`src/rtl/mdio_phy_arbiter_if.sv`:
```
// Requester-side handshake bundle for the shared MDIO arbiter.
// Three requesters are packed side by side; [0]=U, [1]=A, [2]=B.
interface mdio_phy_arbiter_if;
    logic [2:0]  req;
    logic [2:0]  wr;
    logic [14:0] reg_addr;
    logic [47:0] wdata;
    logic [2:0]  done;
    logic [15:0] rdata;
    logic        rd_err;
    logic        busy;

    modport master (output req, wr, reg_addr, wdata, input done, rdata, rd_err, busy);
    modport slave  (input req, wr, reg_addr, wdata, output done, rdata, rd_err, busy);
endinterface

```
`src/rtl/mdio_phy_arbiter.sv`:
```
// Round-robin arbiter that shares one Clause-22 MDIO bus among three PHY ports,
// serialising a 64-bit frame per grant on a divided MDC and returning read data.
module mdio_phy_arbiter #(
    parameter int         CLK_FREQ   = 125_000_000,
    parameter int         MDC_FREQ   = 2_500_000,
    parameter logic [4:0] PHY_ADDR_U = 5'd1,
    parameter logic [4:0] PHY_ADDR_A = 5'd2,
    parameter logic [4:0] PHY_ADDR_B = 5'd3
) (
    input  logic               gtx_clk,
    input  logic               reset,
    mdio_phy_arbiter_if.slave  bus,
    output logic               mdc,
    output logic               mdio_o,
    output logic               mdio_oe,
    input  logic               mdio_i
);
    localparam int HALF  = CLK_FREQ / (2 * MDC_FREQ);
    localparam int DIV_W = $clog2(2 * HALF);
    localparam logic [DIV_W-1:0] DIV_RISE = DIV_W'(HALF - 1);
    localparam logic [DIV_W-1:0] DIV_LAST = DIV_W'(2 * HALF - 1);
    localparam logic [DIV_W-1:0] DIV_ONE  = DIV_W'(1);

    typedef enum logic [1:0] {
        S_IDLE  = 2'd0,
        S_GRANT = 2'd1,
        S_FRAME = 2'd2,
        S_GAP   = 2'd3
    } state_t;

    state_t             state_q, state_d;
    logic [1:0]         ptr_q, ptr_d;
    logic [1:0]         idx_q, idx_d;
    logic               wr_q, wr_d;
    logic [31:0]        word_q, word_d;
    logic [DIV_W-1:0]   div_q, div_d;
    logic [5:0]         bit_q, bit_d;
    logic [15:0]        rsh_q, rsh_d;
    logic               ta_q, ta_d;
    logic [2:0]         done_q, done_d;
    logic [15:0]        rdata_q, rdata_d;
    logic               rd_err_q, rd_err_d;
    logic               busy_q, busy_d;
    logic               mdc_q, mdc_d;
    logic               mdio_o_q, mdio_o_d;
    logic               mdio_oe_q, mdio_oe_d;
    logic [1:0]         pick_s;
    logic               pick_wr_s;
    logic [5:0]         bit_nx_s;

    // First asserted requester searching upward from the one after ptr.
    function automatic logic [1:0] rr_pick(input logic [1:0] ptr, input logic [2:0] rq);
        logic [1:0] pick;
        case (ptr)
            2'd0:    pick = rq[1] ? 2'd1 : (rq[2] ? 2'd2 : 2'd0);
            2'd1:    pick = rq[2] ? 2'd2 : (rq[0] ? 2'd0 : 2'd1);
            default: pick = rq[0] ? 2'd0 : (rq[1] ? 2'd1 : 2'd2);
        endcase
        return pick;
    endfunction

    // ST, OP, PHYAD, REGAD, TA and data; reads leave TA/data released (all ones).
    function automatic logic [31:0] build_word(input logic [1:0] g, input logic wr_bit,
                                               input logic [14:0] ra, input logic [47:0] wd);
        logic [4:0]  phy;
        logic [4:0]  regad;
        logic [15:0] data;
        case (g)
            2'd1:    begin phy = PHY_ADDR_A; regad = ra[9:5];   data = wd[31:16]; end
            2'd2:    begin phy = PHY_ADDR_B; regad = ra[14:10]; data = wd[47:32]; end
            default: begin phy = PHY_ADDR_U; regad = ra[4:0];   data = wd[15:0];  end
        endcase
        if (wr_bit) begin
            return {2'b01, 2'b01, phy, regad, 2'b10, data};
        end else begin
            return {2'b01, 2'b10, phy, regad, 2'b11, 16'hFFFF};
        end
    endfunction

    // Next-state and output computation for the arbiter and frame serialiser.
    always_comb begin
        state_d   = state_q;
        ptr_d     = ptr_q;
        idx_d     = idx_q;
        wr_d      = wr_q;
        word_d    = word_q;
        div_d     = div_q;
        bit_d     = bit_q;
        rsh_d     = rsh_q;
        ta_d      = ta_q;
        done_d    = 3'b000;
        rdata_d   = rdata_q;
        rd_err_d  = rd_err_q;
        busy_d    = busy_q;
        mdc_d     = mdc_q;
        mdio_o_d  = mdio_o_q;
        mdio_oe_d = mdio_oe_q;
        pick_s    = rr_pick(ptr_q, bus.req);
        bit_nx_s  = bit_q + 6'd1;
        case (pick_s)
            2'd1:    pick_wr_s = bus.wr[1];
            2'd2:    pick_wr_s = bus.wr[2];
            default: pick_wr_s = bus.wr[0];
        endcase

        case (state_q)
            S_IDLE: begin
                if (bus.req != 3'b000) begin
                    idx_d   = pick_s;
                    ptr_d   = pick_s;
                    wr_d    = pick_wr_s;
                    word_d  = build_word(pick_s, pick_wr_s, bus.reg_addr, bus.wdata);
                    busy_d  = 1'b1;
                    state_d = S_GRANT;
                end else begin
                    busy_d  = 1'b0;
                end
            end
            S_GRANT: begin
                div_d     = {DIV_W{1'b0}};
                bit_d     = 6'd0;
                rsh_d     = 16'h0000;
                ta_d      = 1'b0;
                mdc_d     = 1'b0;
                mdio_o_d  = 1'b1;
                mdio_oe_d = 1'b1;
                state_d   = S_FRAME;
            end
            S_FRAME: begin
                if (div_q == DIV_RISE) begin
                    // PHY data is taken on the same edge MDC rises.
                    div_d = div_q + DIV_ONE;
                    mdc_d = 1'b1;
                    if (bit_q == 6'd47) begin
                        ta_d = mdio_i;
                    end else begin
                        ta_d = ta_q;
                    end
                    if (bit_q >= 6'd48) begin
                        rsh_d = {rsh_q[14:0], mdio_i};
                    end else begin
                        rsh_d = rsh_q;
                    end
                end else if (div_q == DIV_LAST) begin
                    div_d = {DIV_W{1'b0}};
                    if (bit_q == 6'd63) begin
                        done_d = 3'b001 << idx_q;
                        if (wr_q) begin
                            rd_err_d = 1'b0;
                        end else begin
                            rdata_d  = rsh_q;
                            rd_err_d = ta_q;
                        end
                        mdio_oe_d = 1'b0;
                        mdio_o_d  = 1'b1;
                        state_d   = S_GAP;
                    end else begin
                        bit_d = bit_nx_s;
                        mdc_d = 1'b0;
                        if (bit_nx_s >= 6'd32) begin
                            mdio_o_d = word_q[31];
                            word_d   = {word_q[30:0], 1'b0};
                        end else begin
                            mdio_o_d = 1'b1;
                        end
                        // Reads hand the bus to the PHY for the turnaround.
                        if (!wr_q && (bit_nx_s == 6'd46)) begin
                            mdio_oe_d = 1'b0;
                        end else begin
                            mdio_oe_d = mdio_oe_q;
                        end
                    end
                end else begin
                    div_d = div_q + DIV_ONE;
                end
            end
            S_GAP: begin
                if (div_q == DIV_LAST) begin
                    div_d   = {DIV_W{1'b0}};
                    busy_d  = 1'b0;
                    state_d = S_IDLE;
                end else begin
                    div_d   = div_q + DIV_ONE;
                end
            end
            default: begin
                state_d = S_IDLE;
            end
        endcase
    end

    // State and output registers with synchronous reset.
    always_ff @(posedge gtx_clk) begin
        if (reset) begin
            state_q   <= S_IDLE;
            ptr_q     <= 2'd2;
            idx_q     <= 2'd0;
            wr_q      <= 1'b0;
            word_q    <= 32'h0000_0000;
            div_q     <= {DIV_W{1'b0}};
            bit_q     <= 6'd0;
            rsh_q     <= 16'h0000;
            ta_q      <= 1'b0;
            done_q    <= 3'b000;
            rdata_q   <= 16'h0000;
            rd_err_q  <= 1'b0;
            busy_q    <= 1'b0;
            mdc_q     <= 1'b1;
            mdio_o_q  <= 1'b1;
            mdio_oe_q <= 1'b0;
        end else begin
            state_q   <= state_d;
            ptr_q     <= ptr_d;
            idx_q     <= idx_d;
            wr_q      <= wr_d;
            word_q    <= word_d;
            div_q     <= div_d;
            bit_q     <= bit_d;
            rsh_q     <= rsh_d;
            ta_q      <= ta_d;
            done_q    <= done_d;
            rdata_q   <= rdata_d;
            rd_err_q  <= rd_err_d;
            busy_q    <= busy_d;
            mdc_q     <= mdc_d;
            mdio_o_q  <= mdio_o_d;
            mdio_oe_q <= mdio_oe_d;
        end
    end

    assign bus.done   = done_q;
    assign bus.rdata  = rdata_q;
    assign bus.rd_err = rd_err_q;
    assign bus.busy   = busy_q;
    assign mdc        = mdc_q;
    assign mdio_o     = mdio_o_q;
    assign mdio_oe    = mdio_oe_q;
endmodule

```
`src/flat_wrapper.sv`:
```
// flat-port wrapper written by rule: the top's interface ports become plain ports
module mdio_phy_arbiter_flat 
#(
    parameter int         CLK_FREQ   = 125_000_000,
    parameter int         MDC_FREQ   = 2_500_000,
    parameter logic [4:0] PHY_ADDR_U = 5'd1,
    parameter logic [4:0] PHY_ADDR_A = 5'd2,
    parameter logic [4:0] PHY_ADDR_B = 5'd3
)
  (gtx_clk, reset, mdc, mdio_o, mdio_oe, mdio_i, bus_req, bus_wr, bus_reg_addr, bus_wdata, bus_done, bus_rdata, bus_rd_err, bus_busy);
  mdio_phy_arbiter_if bus_i ();
  input  logic gtx_clk;
  input  logic reset;
  output logic mdc;
  output logic mdio_o;
  output logic mdio_oe;
  input  logic mdio_i;
  input wire logic [$bits(bus_i.req)-1:0] bus_req;
  input wire logic [$bits(bus_i.wr)-1:0] bus_wr;
  input wire logic [$bits(bus_i.reg_addr)-1:0] bus_reg_addr;
  input wire logic [$bits(bus_i.wdata)-1:0] bus_wdata;
  output wire logic [$bits(bus_i.done)-1:0] bus_done;
  output wire logic [$bits(bus_i.rdata)-1:0] bus_rdata;
  output wire logic [$bits(bus_i.rd_err)-1:0] bus_rd_err;
  output wire logic [$bits(bus_i.busy)-1:0] bus_busy;
  assign bus_i.req = bus_req;
  assign bus_i.wr = bus_wr;
  assign bus_i.reg_addr = bus_reg_addr;
  assign bus_i.wdata = bus_wdata;
  assign bus_done = bus_i.done;
  assign bus_rdata = bus_i.rdata;
  assign bus_rd_err = bus_i.rd_err;
  assign bus_busy = bus_i.busy;
  mdio_phy_arbiter #(.CLK_FREQ(CLK_FREQ), .MDC_FREQ(MDC_FREQ), .PHY_ADDR_U(PHY_ADDR_U), .PHY_ADDR_A(PHY_ADDR_A), .PHY_ADDR_B(PHY_ADDR_B)) u_core (.gtx_clk(gtx_clk), .reset(reset), .bus(bus_i), .mdc(mdc), .mdio_o(mdio_o), .mdio_oe(mdio_oe), .mdio_i(mdio_i));
endmodule
```
`config.mk`:
```
export PLATFORM = ihp-sg13g2
export DESIGN_NAME = mdio_phy_arbiter_flat
export DESIGN_NICKNAME = d
export VERILOG_FILES = /design/src/rtl/mdio_phy_arbiter_if.sv /design/src/rtl/mdio_phy_arbiter.sv /design/src/flat_wrapper.sv
export SDC_FILE = /design/constraint.sdc
export NUM_CORES = 1
export LEC_CHECK = 0
export BUFFER_PORTS_ARGS = -buffer_cell sg13g2_buf_2
export CAP_MARGIN = 20
export CORE_MARGIN = 24
export CORE_UTILIZATION = 52
export CTS_BUF_LIST = sg13g2_buf_8
export DETAILED_ROUTE_END_ITERATION = 16
export GPL_ROUTABILITY_DRIVEN = 0
export MAX_ROUTING_LAYER = Metal4
export PLACE_DENSITY = 0.86
export SLEW_MARGIN = 10
export SYNTH_ARGS = -nofsm -noshare
export SYNTH_HDL_FRONTEND = slang
export SYNTH_SLANG_ARGS = --single-unit
```
`constraint.sdc`:
```
create_clock -name gtx_clk -period 2.9 [get_ports gtx_clk]
set_input_delay 0.58 -clock gtx_clk [delete_from_list [all_inputs] [get_ports gtx_clk]]
set_output_delay 0.58 -clock gtx_clk [all_outputs]
set_load 0.01 [all_outputs]
```
-- After elaboration in Yosys (flattened, before gate mapping)
Index checks and enable logic that the tools add are counted.
- register bits: 92
- input port bits: 72
- output and inout bits: 24
- word-level logic and storage cells: 127
- add/subtract/negate cells: 2
- magnitude comparators: 2
- eq/ne operators: 24
- shifts and indexed selects: 1
- muxes and demuxes: 55
- bitwise operators: 5
- reductions and logical operators: 22
- operators with widths (kind ; count):
    two-way mux 32 bit ; 5
    case mux 16 bit (2 select lines) ; 2
    case mux 32 bit (2 select lines) ; 1
    two-way mux 16 bit ; 2
    two-way mux 30 bit ; 1
    two-way mux 6 bit ; 5
    equality test 6 bit (second input constant) ; 4
    two-way mux 2 bit ; 10
    case mux 6 bit (3 select lines) ; 1
    two-way mux 1 bit ; 17
    inequality test 2 x 1 -> 1 bit (second input constant) ; 8
    adder 6 x 1 -> 6 bit (second input constant) ; 2
    greater-or-equal comparator 6 bit (second input constant) ; 2
    case mux 1 bit (2 select lines) ; 6
    case mux 6 bit (2 select lines) ; 1
    AND reduction 3 bit ; 4
    AND reduction 4 bit ; 3
    case mux 5 bit (2 select lines) ; 1
    AND reduction 5 bit ; 2
    case mux 2 bit (2 select lines) ; 2
    case mux 2 bit (4 select lines) ; 1
    equality test 2 x 1 -> 1 bit (second input constant) ; 3
    equality test 2 bit (second input constant) ; 3
    equality test 6 x 5 -> 1 bit (second input constant) ; 1
    13 further kinds ; 24

-- Depth between registers and ports, before layout
Gate-level depths: netlist (run 1).
- depth after elaboration: 8
- gate-level depth with buffers: 10
- mapped depth without buffers: 6

-- Worst setup path after synthesis (run 1)
Ideal clock, no wire load.
- kind: input port to flip-flop
- start point: input port bus_req[0]
- end point: register u_core.word_q[10]
- setup time: 0.139 ns
- arrival time: 1.417 ns
- data required time: 2.761 ns
- slack: 1.344 ns
- stages on the path: 9
- buffers on the path: 3
- cells stage by stage: inv_1 a221oi_1 nor2b_1 buf_4 a221oi_1 buf_2 nor2_2 buf_8 a221oi_1
- word-level cells in the longest chain between the ends: 8
- elaborated cells between the ends (all ways): 14
- classes of those cells: eq/ne: 3; mux: 9; reduce/logical: 2
- RTL lines (what ; RTL line ; RTL):
    from (decl) ; flat_wrapper.sv:18 ; input wire logic [$bits(bus_i.req)-1:0] bus_req;
    two-way mux 1 bit ; mdio_phy_arbiter.sv:56 ; 2'd1: pick = rq[2] ? 2'd2 : (rq[0] ? 2'd0 : 2'd1);
    two-way mux 2 bit ; mdio_phy_arbiter.sv:56 ;
    case mux 2 bit (2 select lines) ; mdio_phy_arbiter.sv:54 ; case (ptr)
    equality test 2 bit or equality test 2 x 1 -> 1 bit (tied branches) ; mdio_phy_arbiter.sv:68, mdio_phy_arbiter.sv:100 ;
    case mux 16 bit (2 select lines) or case mux 1 bit (2 select lines) (tied branches) ; mdio_phy_arbiter.sv:68, mdio_phy_arbiter.sv:100 ;
    two-way mux 30 bit ; mdio_phy_arbiter.sv:73 ; if (wr_bit) begin
    two-way mux 32 bit ; mdio_phy_arbiter.sv:108 ; if (bus.req != 3'b000) begin
    case mux 32 bit (2 select lines) ; mdio_phy_arbiter.sv:106 ; case (state_q)
    to (signal assigned) ; mdio_phy_arbiter.sv:216 ; word_q <= word_d;
    to (decl) ; mdio_phy_arbiter.sv:35 ; logic [31:0] word_q, word_d;
Parallel ways exist; a longest one is shown, timed or not. The select of a mux whose other input is x is not followed.
A chain may end at the register's enable or synchronous reset.

-- Worst setup path after layout (run 1)
- start point: register u_core.div_q[0]
- end point: register u_core.word_q[11]
- word-level cells in the longest chain between the ends: 3
- elaborated cells between the ends (all ways): 5
- classes of those cells: eq/ne: 4; reduce/logical: 1
- RTL lines (what ; RTL line ; RTL):
    from (decl) ; mdio_phy_arbiter.sv:36 ; logic [DIV_W-1:0] div_q, div_d;
    from (signal assigned) ; mdio_phy_arbiter.sv:200 ; div_q <= {DIV_W{1'b0}};
    from (signal assigned) ; mdio_phy_arbiter.sv:217 ; div_q <= div_d;
    equality test 6 x 5 -> 1 bit or equality test 6 bit (tied branches) ; mdio_phy_arbiter.sv:130, mdio_phy_arbiter.sv:144 ;
    inequality test 2 bit (no line) or inequality test 2 x 1 -> 1 bit (tied branches) ; - ;
    AND reduction 6 bit (no line) * ; - ;
Mark *: on every way between the ends. The rest lies on a longest branch, timed or not.

==> qor.txt, run 1 <==
Core area -> 16200 sq um
Sequential power share -> 0.638
Inserted Diodes -> 0
Slew of the pin with the lowest slew margin -> 0.434 ns
Setup bufs post-CTS -> 0
Slew Viols, Final -> 0
Combinational power share -> 0.105
Crit-path max FO -> 8
Share of layout cells above drive strength 1 -> 0.159
Setup ws final -> 0.963 ns
Chip height -> 178 microns
Pre-CTS setup slack -> 0.874 ns
Post-route clock period utilization -> 0.668
FMAX -> 516 MHz
Largest net degree at the start of global routing -> 17
MaxCap Viol Count -> 0
First-pass GRT wire length -> 28.6 mm
HPWL Detailed -> 14.7 mm
Clock Sink Count -> 91
GRT overflow -> 0
Relative slew slack -> 0.827
Post-synth top area share -> 0.506
Row cnt -> 33
Outcome -> finished with violations
Critical Path End Type -> flip-flop
Hold-fix buffers at CTS -> 0
Clk_skew -> 0.00601 ns
DRC -> 0
Synth warnings -> 1
Mapped Area -> 8810 sq um
Peak VDD IR -> 0.00206 V
Worst skew pair latency -> 0.23 ns
Final setup fails -> 0
Placed cells -> 728
RSZ-0062 raised after global routing -> no
Antenna-violating nets left -> 0
Vias per cell -> 5.89
WL per Instance -> 24.3 microns
Pwr/cell area -> 272 nW/um^2
Starting density of the core -> 0.543
Syn_area_per_cell -> 16.1 sq um
Total global-route track usage -> 0.109
Final setup TNS -> 0 ns
Synth top area cells -> dfrbpq_1, a221oi_1, nand2_1
I/O pin count -> 96
Tap cells -> 0
Top FF cell, synth -> dfrbpq_1
Worst hold margin -> 0.293 ns
Final Critical Period -> 1.94 ns
Non-Filler Cell Area, Final -> 10500 sq um
Buffers on Ports -> 95
Critical Path RT -> 2.99 ns
Leakage -> 406 nW
Post-Syn Instances -> 549
Dpl cell area -> 10100 sq um
Arr. time, crit path -> 2.03 ns
Net Switching -> 0.523 mW
Hold/Removal Path Class -> flip-flop to flip-flop
Reg clk slew, reported paths -> 0.03 ns
H-tree depth -> 4
Final Hold Viols -> 0
CTS tree -> built
DRT iter0 DRCs -> 268
Layout net count -> 819
Sw Share -> 0.183
PostCTS Resize Cnt -> 0
P&R area growth vs syn -> 19.4%
Die area -> 31800 sq um
Seq/Total Area, Yosys -> 0.506
Final std cells w/o fill -> 750
CTS root buf -> buf_8
Post-synthesis register bit count -> 91
Clk buf depth -> 2
CP Class -> flip-flop to flip-flop
Final WL -> 18.3 mm
Area leader, netlist -> dfrbpq_1
Max-fanout violation count -> 1
Critical Path Source Type -> flip-flop
Number of buffers created by CTS -> 17
Die Wd -> 178 microns
Vias -> 4420
DRT Pass-1 Iters -> 4
Synth cell types -> 34
Initial antenna violation count -> 0
Clock power share -> 0.258
Vias in the first global route -> 4470
Failing checks -> max-fanout violations
Power Internal -> 2.34 mW
[final timing paths]
check | start | to | slack [ns] | cells after the start
worst max-delay path | u_core.div_q[0] | u_core.word_q[11] | 0.96 | 8
worst min-delay path | u_core.idx_q[1] | u_core.bus.done[1] | 0.29 | 1
worst max register to register | u_core.div_q[0] | u_core.word_q[11] | 0.96 | 8
worst min register to register | u_core.idx_q[1] | u_core.bus.done[1] | 0.29 | 1
[power by group through the flow]
stage	combinational (mW)	clock (mW)	sequential (mW)
floorplan	0.233	0	1.83
global placement	0.278	0	1.84
detailed placement	0.291	0	1.84
CTS	0.293	0.750	1.82
global route	0.332	0.794	1.83
finish	0.299	0.737	1.82
[cell type report]
cell class | instances | area (sq um)
clock inverter | 5 | 27.2
sequential | 91 | 4460
inverter | 28 | 154
clock buffer | 17 | 401
fill | 835 | 5700
timing repair buffer | 144 | 1220
tie | 91 | 660
multi-input combinational | 374 | 3610
[routing by layer]
layer,wire (microns),track usage,vias up
Metal3,7100,0.112,136
Metal1,-,-,2299
Metal5,0,-,-
Metal4,761,0.00343,0
Metal2,10400,0.211,1985
[synth_stat cells (2+ instances only)]
cell and n:
nand3b_1 2, and3_1 3, buf_1 28, buf_8 7, nand2b_1 6, nor2_2 3, nand2_1 77, buf_2 13
dfrbpq_1 91, nor2b_1 29, o21ai_1 40, and4_1 2, and2_1 9, a21oi_1 61, buf_4 7, a221oi_1 43
nand3_1 26, nor2_1 23, inv_1 27, a22oi_1 9, a21o_1 7, nor4_1 4, mux2_1 2, nand4_1 7
nor3_1 11, xnor2_1 4
[logic make-up after synthesis]
kind of cell,Yosys count,share of synthesized area
and+or+nand+nor,206,0.199
AOI/OAI and AO/OA,161,0.198
DFF,91,0.506
buffers and inverters,83,0.0842
xor gates and xnor gates,5,0.00823
muxes,2,0.00412
other,1,0.000823
[sequential cells by signal, indices dropped and copies added, names as in the netlist, 2 cells and up]
| name | flops |
|---|---|
| u_core.div_q | 6 |
| u_core.state_q | 2 |
| u_core.idx_q | 2 |
| u_core.bus.rdata | 16 |
| u_core.bit_q | 6 |
| u_core.bus.done | 3 |
| u_core.rsh_q | 16 |
| u_core.word_q | 32 |
[placed cells by master, fill, tap and decap left out, types with 2 or more instances in the layout]
master	Yosys	routed
and2_1	9	9
a21o_1	7	7
nor4_1	4	4
nand4_1	7	7
nor2b_1	29	29
nor3_1	11	11
nand3b_1	2	2
nand3_1	26	26
and3_1	3	3
inv_1	27	32
nand2_1	77	77
nor2_2	3	3
a21oi_1	61	61
nor2_1	23	23
buf_1	28	49
mux2_1	2	2
a221oi_1	43	43
xnor2_1	4	4
tiehi	1	91
o21ai_1	40	40
buf_2	13	95
nand2b_1	6	6
and4_1	2	2
buf_8	7	17
dfrbpq_1	91	91
a22oi_1	9	9
[per-stage QoR]
step / utilization / power [mW]
global route: 0.649 / 2.96
detailed placement: 0.622 / 2.13
global placement: 0.622 / 2.11
floorplan: - / 2.06
CTS: 0.649 / 2.87
finish: 0.649 / 2.86
[worst max-delay path: stages (launching register included)]
cell	delay (ns)
dfrbpq_1	0.26
and2_1	0.14
nand3_1	0.29
nor2_2	0.27
nand2_1	0.28
buf_1	0.20
buf_1	0.17
o21ai_1	0.12
a221oi_1	0.06
Note: power is estimated with default switching activity, not from simulation.
==> inputs of run 2 (changes only) <==
ABC_AREA = 1   (was default)
clock period = 2 ns   (was 2.9 ns; I/O delays follow)
==> qor.txt, run 2 <==
Outcome -> finished with violations
Failing checks -> max-fanout violations
Slew of the pin with the lowest slew margin -> 0.294 ns (-0.139 ns)
Vias per cell -> 5.51 (-6.6%)
Final core utilization -> 0.650 (+0.00130)
Critical Path RT -> 2.09 ns (-0.90 ns)
Top FF cell, synth -> dfrbpq_1
HPWL Detailed -> 15.2 mm (+3.4%)
Count leader, synth -> nand2_1
Final setup TNS -> 0 ns (unchanged)
Critical Path End Type -> flip-flop
Starting density of the core -> 0.534 (-0.00917)
WL per Instance -> 21.7 microns (-11%)
Chip height -> 180 microns (+0.74%)
Clock Sink Count -> 91 (unchanged)
Slew Viols, Final -> 0 (unchanged)
Post-synth top area share -> 0.496 (-0.0101)
Post-synthesis register bit count -> 91 (unchanged)
Setup bufs post-CTS -> 0 (unchanged)
Share of layout cells above drive strength 1 -> 0.155 (-0.00339)
Final Hold Viols -> 0 (unchanged)
DRT iter0 DRCs -> 324 (+21%)
PostCTS Resize Cnt -> 0 (unchanged)
Syn_area_per_cell -> 14.1 sq um (-12%)
Final setup fails -> 0 (unchanged)
Inserted Diodes -> 0 (unchanged)
Post-route clock period utilization -> 0.847 (+0.179)
Critical Path Source Type -> flip-flop
H-tree depth -> 4 (unchanged)
Synth warnings -> 1 (unchanged)
Arr. time, crit path -> 1.79 ns (-0.24 ns)
Routed Metal2 length -> 11.2 mm (+7.3%)
Final Critical Period -> 1.69 ns (-0.244 ns)
Die Wd -> 180 microns (+0.74%)
Peak VDD IR -> 0.00892 V (+330%)
Leakage -> 419 nW (+3.1%)
Seq/Total Area, Yosys -> 0.496 (-0.0101)
Reg clk slew, reported paths -> 0.03 ns (about the same)
Filler cells -> 877 (+5.0%)
Vias -> 4752 (+7.5%)
FMAX -> 591 MHz (+14%)
Metal4 wire length -> 868 microns (+14%)
Buffers on Ports -> 95 (unchanged)
DRT Pass-1 Iters -> 4 (unchanged)
CP Class -> flip-flop to flip-flop
Core area -> 16800 sq um (+3.8%)
Max FFs per register -> 32 (unchanged)
Tap cells -> 0 (unchanged)
CTS tree -> built
Vias in the first global route -> 4764 (+6.6%)
Synth cell types -> 28 (-18%)
Register Area -> 4460 sq um (unchanged)
Max-fanout violation count -> 1 (unchanged)
DR WL Metal3 -> 6.69 mm (-5.7%)
Area leader, netlist -> dfrbpq_1
CTS root buf -> buf_8
Complex-gate fraction of the synthesized area -> 0.160 (-0.0374)
Leading cell types in the layout, fill and taps excluded -> nand2_1, a21oi_1, buf_2
Layout net count -> 932 (+14%)
Worst hold margin -> 0.284 ns (-0.00860 ns)
Crit-path max FO -> 8 (unchanged)
Worst skew pair latency -> 0.23 ns (about the same)
Row cnt -> 34 (+3.0%)
Largest net degree at the start of global routing -> 17 (unchanged)
Final WL -> 18.7 mm (+2.5%)
Hold/Removal Path Class -> flip-flop to flip-flop
Antenna-violating nets left -> 0 (unchanged)
Total global-route track usage -> 0.112 (+0.00341)
XOR/XNOR Fraction of Synth Area -> 0.00161 (-0.00662)
DRC -> 0 (unchanged)
Post-synthesis simple-gate area fraction -> 0.272 (+0.0727)
Clk buf depth -> 2 (unchanged)
MaxCap Viol Count -> 0 (unchanged)
Multiplexer share of the synthesized area -> 0 (-0.00412)
Largest family of logic cells by synthesized area -> simple AND/OR/NAND/NOR gates
I/O pin count -> 96 (unchanged)
P&R area growth vs syn -> 21.7%
Post-synth top cells -> nand2_1, a21oi_1, dfrbpq_1, nor2_1, inv_1
Post-Syn Instances -> 640 (+17%)
Hold-fix buffers at CTS -> 0 (unchanged)
Most common cell after layout, fill and taps aside -> nand2_1
Relative slew slack -> 0.883 (+0.0555)
Pwr/cell area -> 516 nW/um^2 (+90%)
Multi-input gate area -> 3900 sq um (+8.1%)
Number of buffers created by CTS -> 17 (unchanged)
Die area -> 32200 sq um (+1.5%)
Synth top area cells -> dfrbpq_1, nand2_1, a21oi_1
Initial antenna violation count -> 0 (unchanged)
Clk_skew -> 0.00421 ns (-0.00180 ns)
Most flops, register -> u_core.word_q
First-pass GRT wire length -> 29.9 mm (+4.6%)
RSZ-0062 raised after global routing -> no
GRT overflow -> 0 (unchanged)
Mapped Area -> 8990 sq um (+2.0%)
## run 2: cell types whose count changed in the layout (fill, tap and decap cells not counted), sizes merged, moves of 9 or more
cell / change
nand3: -12
nand2: +98
a221oi: -43
a21oi: +48
nor2b: -11
nor3: +16
and2: -9
nor2: +37
inv: +20
## run 2: kinds of logic after synthesis
logic type	count (synthesis)
AOI/OAI and AO/OA	157
other	1
DFF	91
xor gates and xnor gates	1
buffers and inverters	82
and+or+nand+nor	308
## run 2: cell type report
type	instances	share of cell area
Timing Repair Buffer	145	0.112
Clock buffer	17	0.0366
Inverter	48	0.0250
Clock inverter	5	0.00249
Multi-Input combinational cell	466	0.356
Sequential cell	91	0.407
Tie cell	91	0.0603
## run 2: layer usage
metal,GRT usage,share of wire
Metal2,0.236,0.60
Metal3,0.101,0.36
Metal4,0.00327,0.046
Metal5,-,0
## run 2: critical path, cell delays in order (launching register included)
cell      delay (ns)
dfrbpq_1        0.22
inv_2           0.06
nor2_1          0.24
buf_1           0.27
buf_1           0.22
buf_1           0.21
nor2_2          0.13
a21oi_1         0.08
nor2_1          0.04
nor3_1          0.08
## run 2: final timing paths
| path | from | end | slack [ns] | cells after the start |
|---|---|---|---|---|
| max | u_core.state_q[1] | u_core.word_q[24] | 0.31 | 9 |
| min reg2reg | u_core.bus.rdata[12] | u_core.bus.rdata[12] | 0.28 | 2 |
| min | u_core.bus.rdata[12] | u_core.bus.rdata[12] | 0.28 | 2 |
| max reg2reg | u_core.state_q[1] | u_core.word_q[24] | 0.31 | 9 |
## run 2: power breakdown
| part | switching [mW] | internal, mW | total (mW) |
|---|---|---|---|
| clock network | 0.448 | 0.626 | 1.07 |
| registers | 0.130 | 2.89 | 3.02 |
| logic | 1.03 | 0.522 | 1.55 |
## run 2: per-stage QoR
stage | worst slack [ns] | cell area, sq um | total power [mW] | std cells
final | 0.307 | 10900 | 5.65 | 863
after global placement | 0.337 | 10500 | 4.49 | 841
after floorplan | 0.664 | 9650 | 4.22 | 730
after CTS | 0.327 | 10900 | 5.66 | 863
after detailed placement | 0.306 | 10500 | 4.57 | 841
after global routing | 0.152 | 10900 | 5.98 | 863
==> inputs of run 3 (changes only) <==
clock period = 1.6 ns   (was 2 ns; I/O delays follow)
==> qor.txt, run 3 (synthesis gave the netlist of run 2 again) <==
Leakage -> 415 nW (-0.98%)
MaxCap Viol Count -> 0 (unchanged)
Clk_skew -> 0.00669 ns (+0.00248 ns)
Arr. time, crit path -> 1.58 ns (-0.21 ns)
Most common cell after layout, fill and taps aside -> nand2_1
Max FFs per register -> 32 (unchanged)
Number of buffers created by CTS -> 17 (unchanged)
Metal4 wire length -> 1.23 mm (+41%)
Post-route clock period utilization -> 0.936 (+0.0894)
Die Wd -> 180 microns (unchanged)
Setup ws final -> 0.102 ns (-0.204 ns)
Clock Sink Count -> 91 (unchanged)
Inserted Diodes -> 0 (unchanged)
P&R area growth vs syn -> 22.9%
H-tree depth -> 4 (unchanged)
Initial antenna violation count -> 0 (unchanged)
Max-fanout violation count -> 1 (unchanged)
CP Cell Sequence -> nor2_1 > inv_1 > nand2_1 > nand2_1 > nand2_2 > buf_1 > buf_1 > nand2_1 > nand2_1 > nor2_1 > nand2_1 > nand2_1 > a21oi_1
DR WL Metal3 -> 6.92 mm (+3.4%)
Vias -> 4890 (+2.9%)
DRT iter0 DRCs -> 308 (-4.9%)
Clk buf depth -> 2 (unchanged)
Row cnt -> 34 (unchanged)
FF-to-FF setup slack -> 0.10 ns (-0.20 ns)
Reg clk slew, reported paths -> 0.03 ns (about the same)
Register Area -> 4460 sq um (unchanged)
Die area -> 32200 sq um (unchanged)
Total global-route track usage -> 0.115 (+0.00285)
DRC -> 0 (unchanged)
Starting density of the core -> 0.534 (unchanged)
DRT Pass-1 Iters -> 5 (+1)
Crit path largest cell delay -> 0.23 ns (-0.04 ns)
Slew Viols, Final -> 0 (unchanged)
Vias in the first global route -> 4798 (+0.71%)
I/O pin count -> 96 (unchanged)
WL per Instance -> 22.0 microns (+1.5%)
Worst skew pair latency -> 0.23 ns (about the same)
Critical Path RT -> 1.69 ns (-0.40 ns)
Most used cell, CP -> nand2_1
GRT overflow -> 0 (unchanged)
Worst setup endpoint -> u_core.word_q[14]
Slowest-stage cell, CP -> dfrbpq_1
Final setup fails -> 0 (unchanged)
Hold Path Cell Cnt -> 2 (unchanged)
Share of layout cells above drive strength 1 -> 0.161 (+0.00605)
CP Class -> flip-flop to flip-flop
CTS tree -> built
RR Endpoint -> u_core.word_q[14]
Antenna-violating nets left -> 0 (unchanged)
Core area -> 16800 sq um (unchanged)
RSZ-0062 raised after global routing -> no
Chip height -> 180 microns (unchanged)
Outcome -> finished with violations
Hold/Removal Path Class -> primary input to flip-flop
Leading cell types in the layout, fill and taps excluded -> nand2_1, a21oi_1, buf_2
HPWL Detailed -> 15.7 mm (+3.1%)
CTS root buf -> buf_8
Largest net degree at the start of global routing -> 17 (unchanged)
Crit path launch -> u_core.idx_q[0]
Slew of the pin with the lowest slew margin -> 0.238 ns (-0.0564 ns)
Pwr/cell area -> 648 nW/um^2 (+26%)
Multi-input gate area -> 3900 sq um (unchanged)
Final core utilization -> 0.656 (+0.00636)
Buffers on Ports -> 95 (unchanged)
Peak VDD IR -> 0.0130 V (+46%)
Metal3 Track Usage GR -> 0.107 (+0.00570)
Layout net count -> 943 (+1.2%)
Most flops, register -> u_core.word_q
GRT Max-Usage Layer -> Metal2
Final Critical Period -> 1.50 ns (-0.196 ns)
FMAX -> 668 MHz (+13%)
Filler cells -> 856 (-2.4%)
Relative slew slack -> 0.905 (+0.0225)
Pre-CTS setup slack -> -0.0475 ns (-0.354 ns)
Reg2reg start -> u_core.idx_q[0]
Failing checks -> max-fanout violations
Final Hold Viols -> 0 (unchanged)
First-pass GRT wire length -> 30.8 mm (+3.0%)
Critical Path End Type -> flip-flop
Routed Metal2 length -> 11.1 mm (-0.55%)
Crit-path max FO -> 8 (unchanged)
Tap cells -> 0 (unchanged)
Metal2 usage -> 0.239 (+0.00313)
Vias per cell -> 5.59 (+1.6%)
Critical Path Source Type -> flip-flop
R2R cell count -> 13 (+4)
Final WL -> 19.2 mm (+2.8%)
GR Util Metal4 -> 0.00214 (-0.00114)
## run 3: timing repair
item / 4_1_cts / 5_1_grt
setup buffers: 0 / 1
endpoints found under the setup margin: 0 / 22
hold buffers: 0 / 0
resized for setup: 0 / 2
## run 3: how the worst min path moves through the flow
stage	slack, ns	from	end
6_report	0.26	reset	u_core.word_q[31]
2_1_floorplan	0.27	u_core.idx_q[1]	u_core.bus.done[0]
3_5_place_dp	0.28	u_core.bus.rdata[2]	u_core.bus.rdata[2]
4_1_cts	0.26	reset	u_core.word_q[31]
3_3_place_gp	0.27	u_core.bus.rdata[12]	u_core.bus.rdata[12]
5_1_grt	0.26	reset	u_core.word_q[31]
## run 3: power breakdown
part,internal (mW),switching (mW),total [mW]
clock,0.783,0.571,1.35
sequential,3.61,0.160,3.77
combinational,0.700,1.34,2.04
## run 3: critical path, delay by kind of cell (launching register included)
family / cells / cell delay (ns)
AOI/OAI and AO/OA: 1 / 0.09
buffers and inverters: 3 / 0.45
and+or+nand+nor: 9 / 0.60
DFF: 1 / 0.23
## run 3: layer usage
layer | vias up | share of wire
Metal5 | - | 0
Metal3 | 218 | 0.36
Metal1 | 2542 | -
Metal4 | 0 | 0.064
Metal2 | 2130 | 0.58
## run 3: through the flow
stage / area (sq um) / power (mW) / hold WS, ns / cells / setup TNS, ns
2_1_floorplan: 9650 / 5.27 / 0.269 / 730 / 0
3_3_place_gp: 10600 / 5.67 / 0.273 / 851 / 0
3_5_place_dp: 10600 / 5.79 / 0.280 / 851 / -0.0659
4_1_cts: 11000 / 7.16 / 0.257 / 873 / 0
5_1_grt: 11100 / 7.56 / 0.257 / 874 / 0
6_report: 11100 / 7.16 / 0.257 / 874 / 0
## run 3: final cells by class
| cell class | instances | area share |
|---|---|---|
| Sequential cell | 91 | 0.403 |
| Multi-Input combinational cell | 466 | 0.353 |
| Timing Repair Buffer | 156 | 0.120 |
| Tie cell | 91 | 0.0598 |
| Clock buffer | 17 | 0.0363 |
| Inverter | 48 | 0.0248 |
| Clock inverter | 5 | 0.00246 |
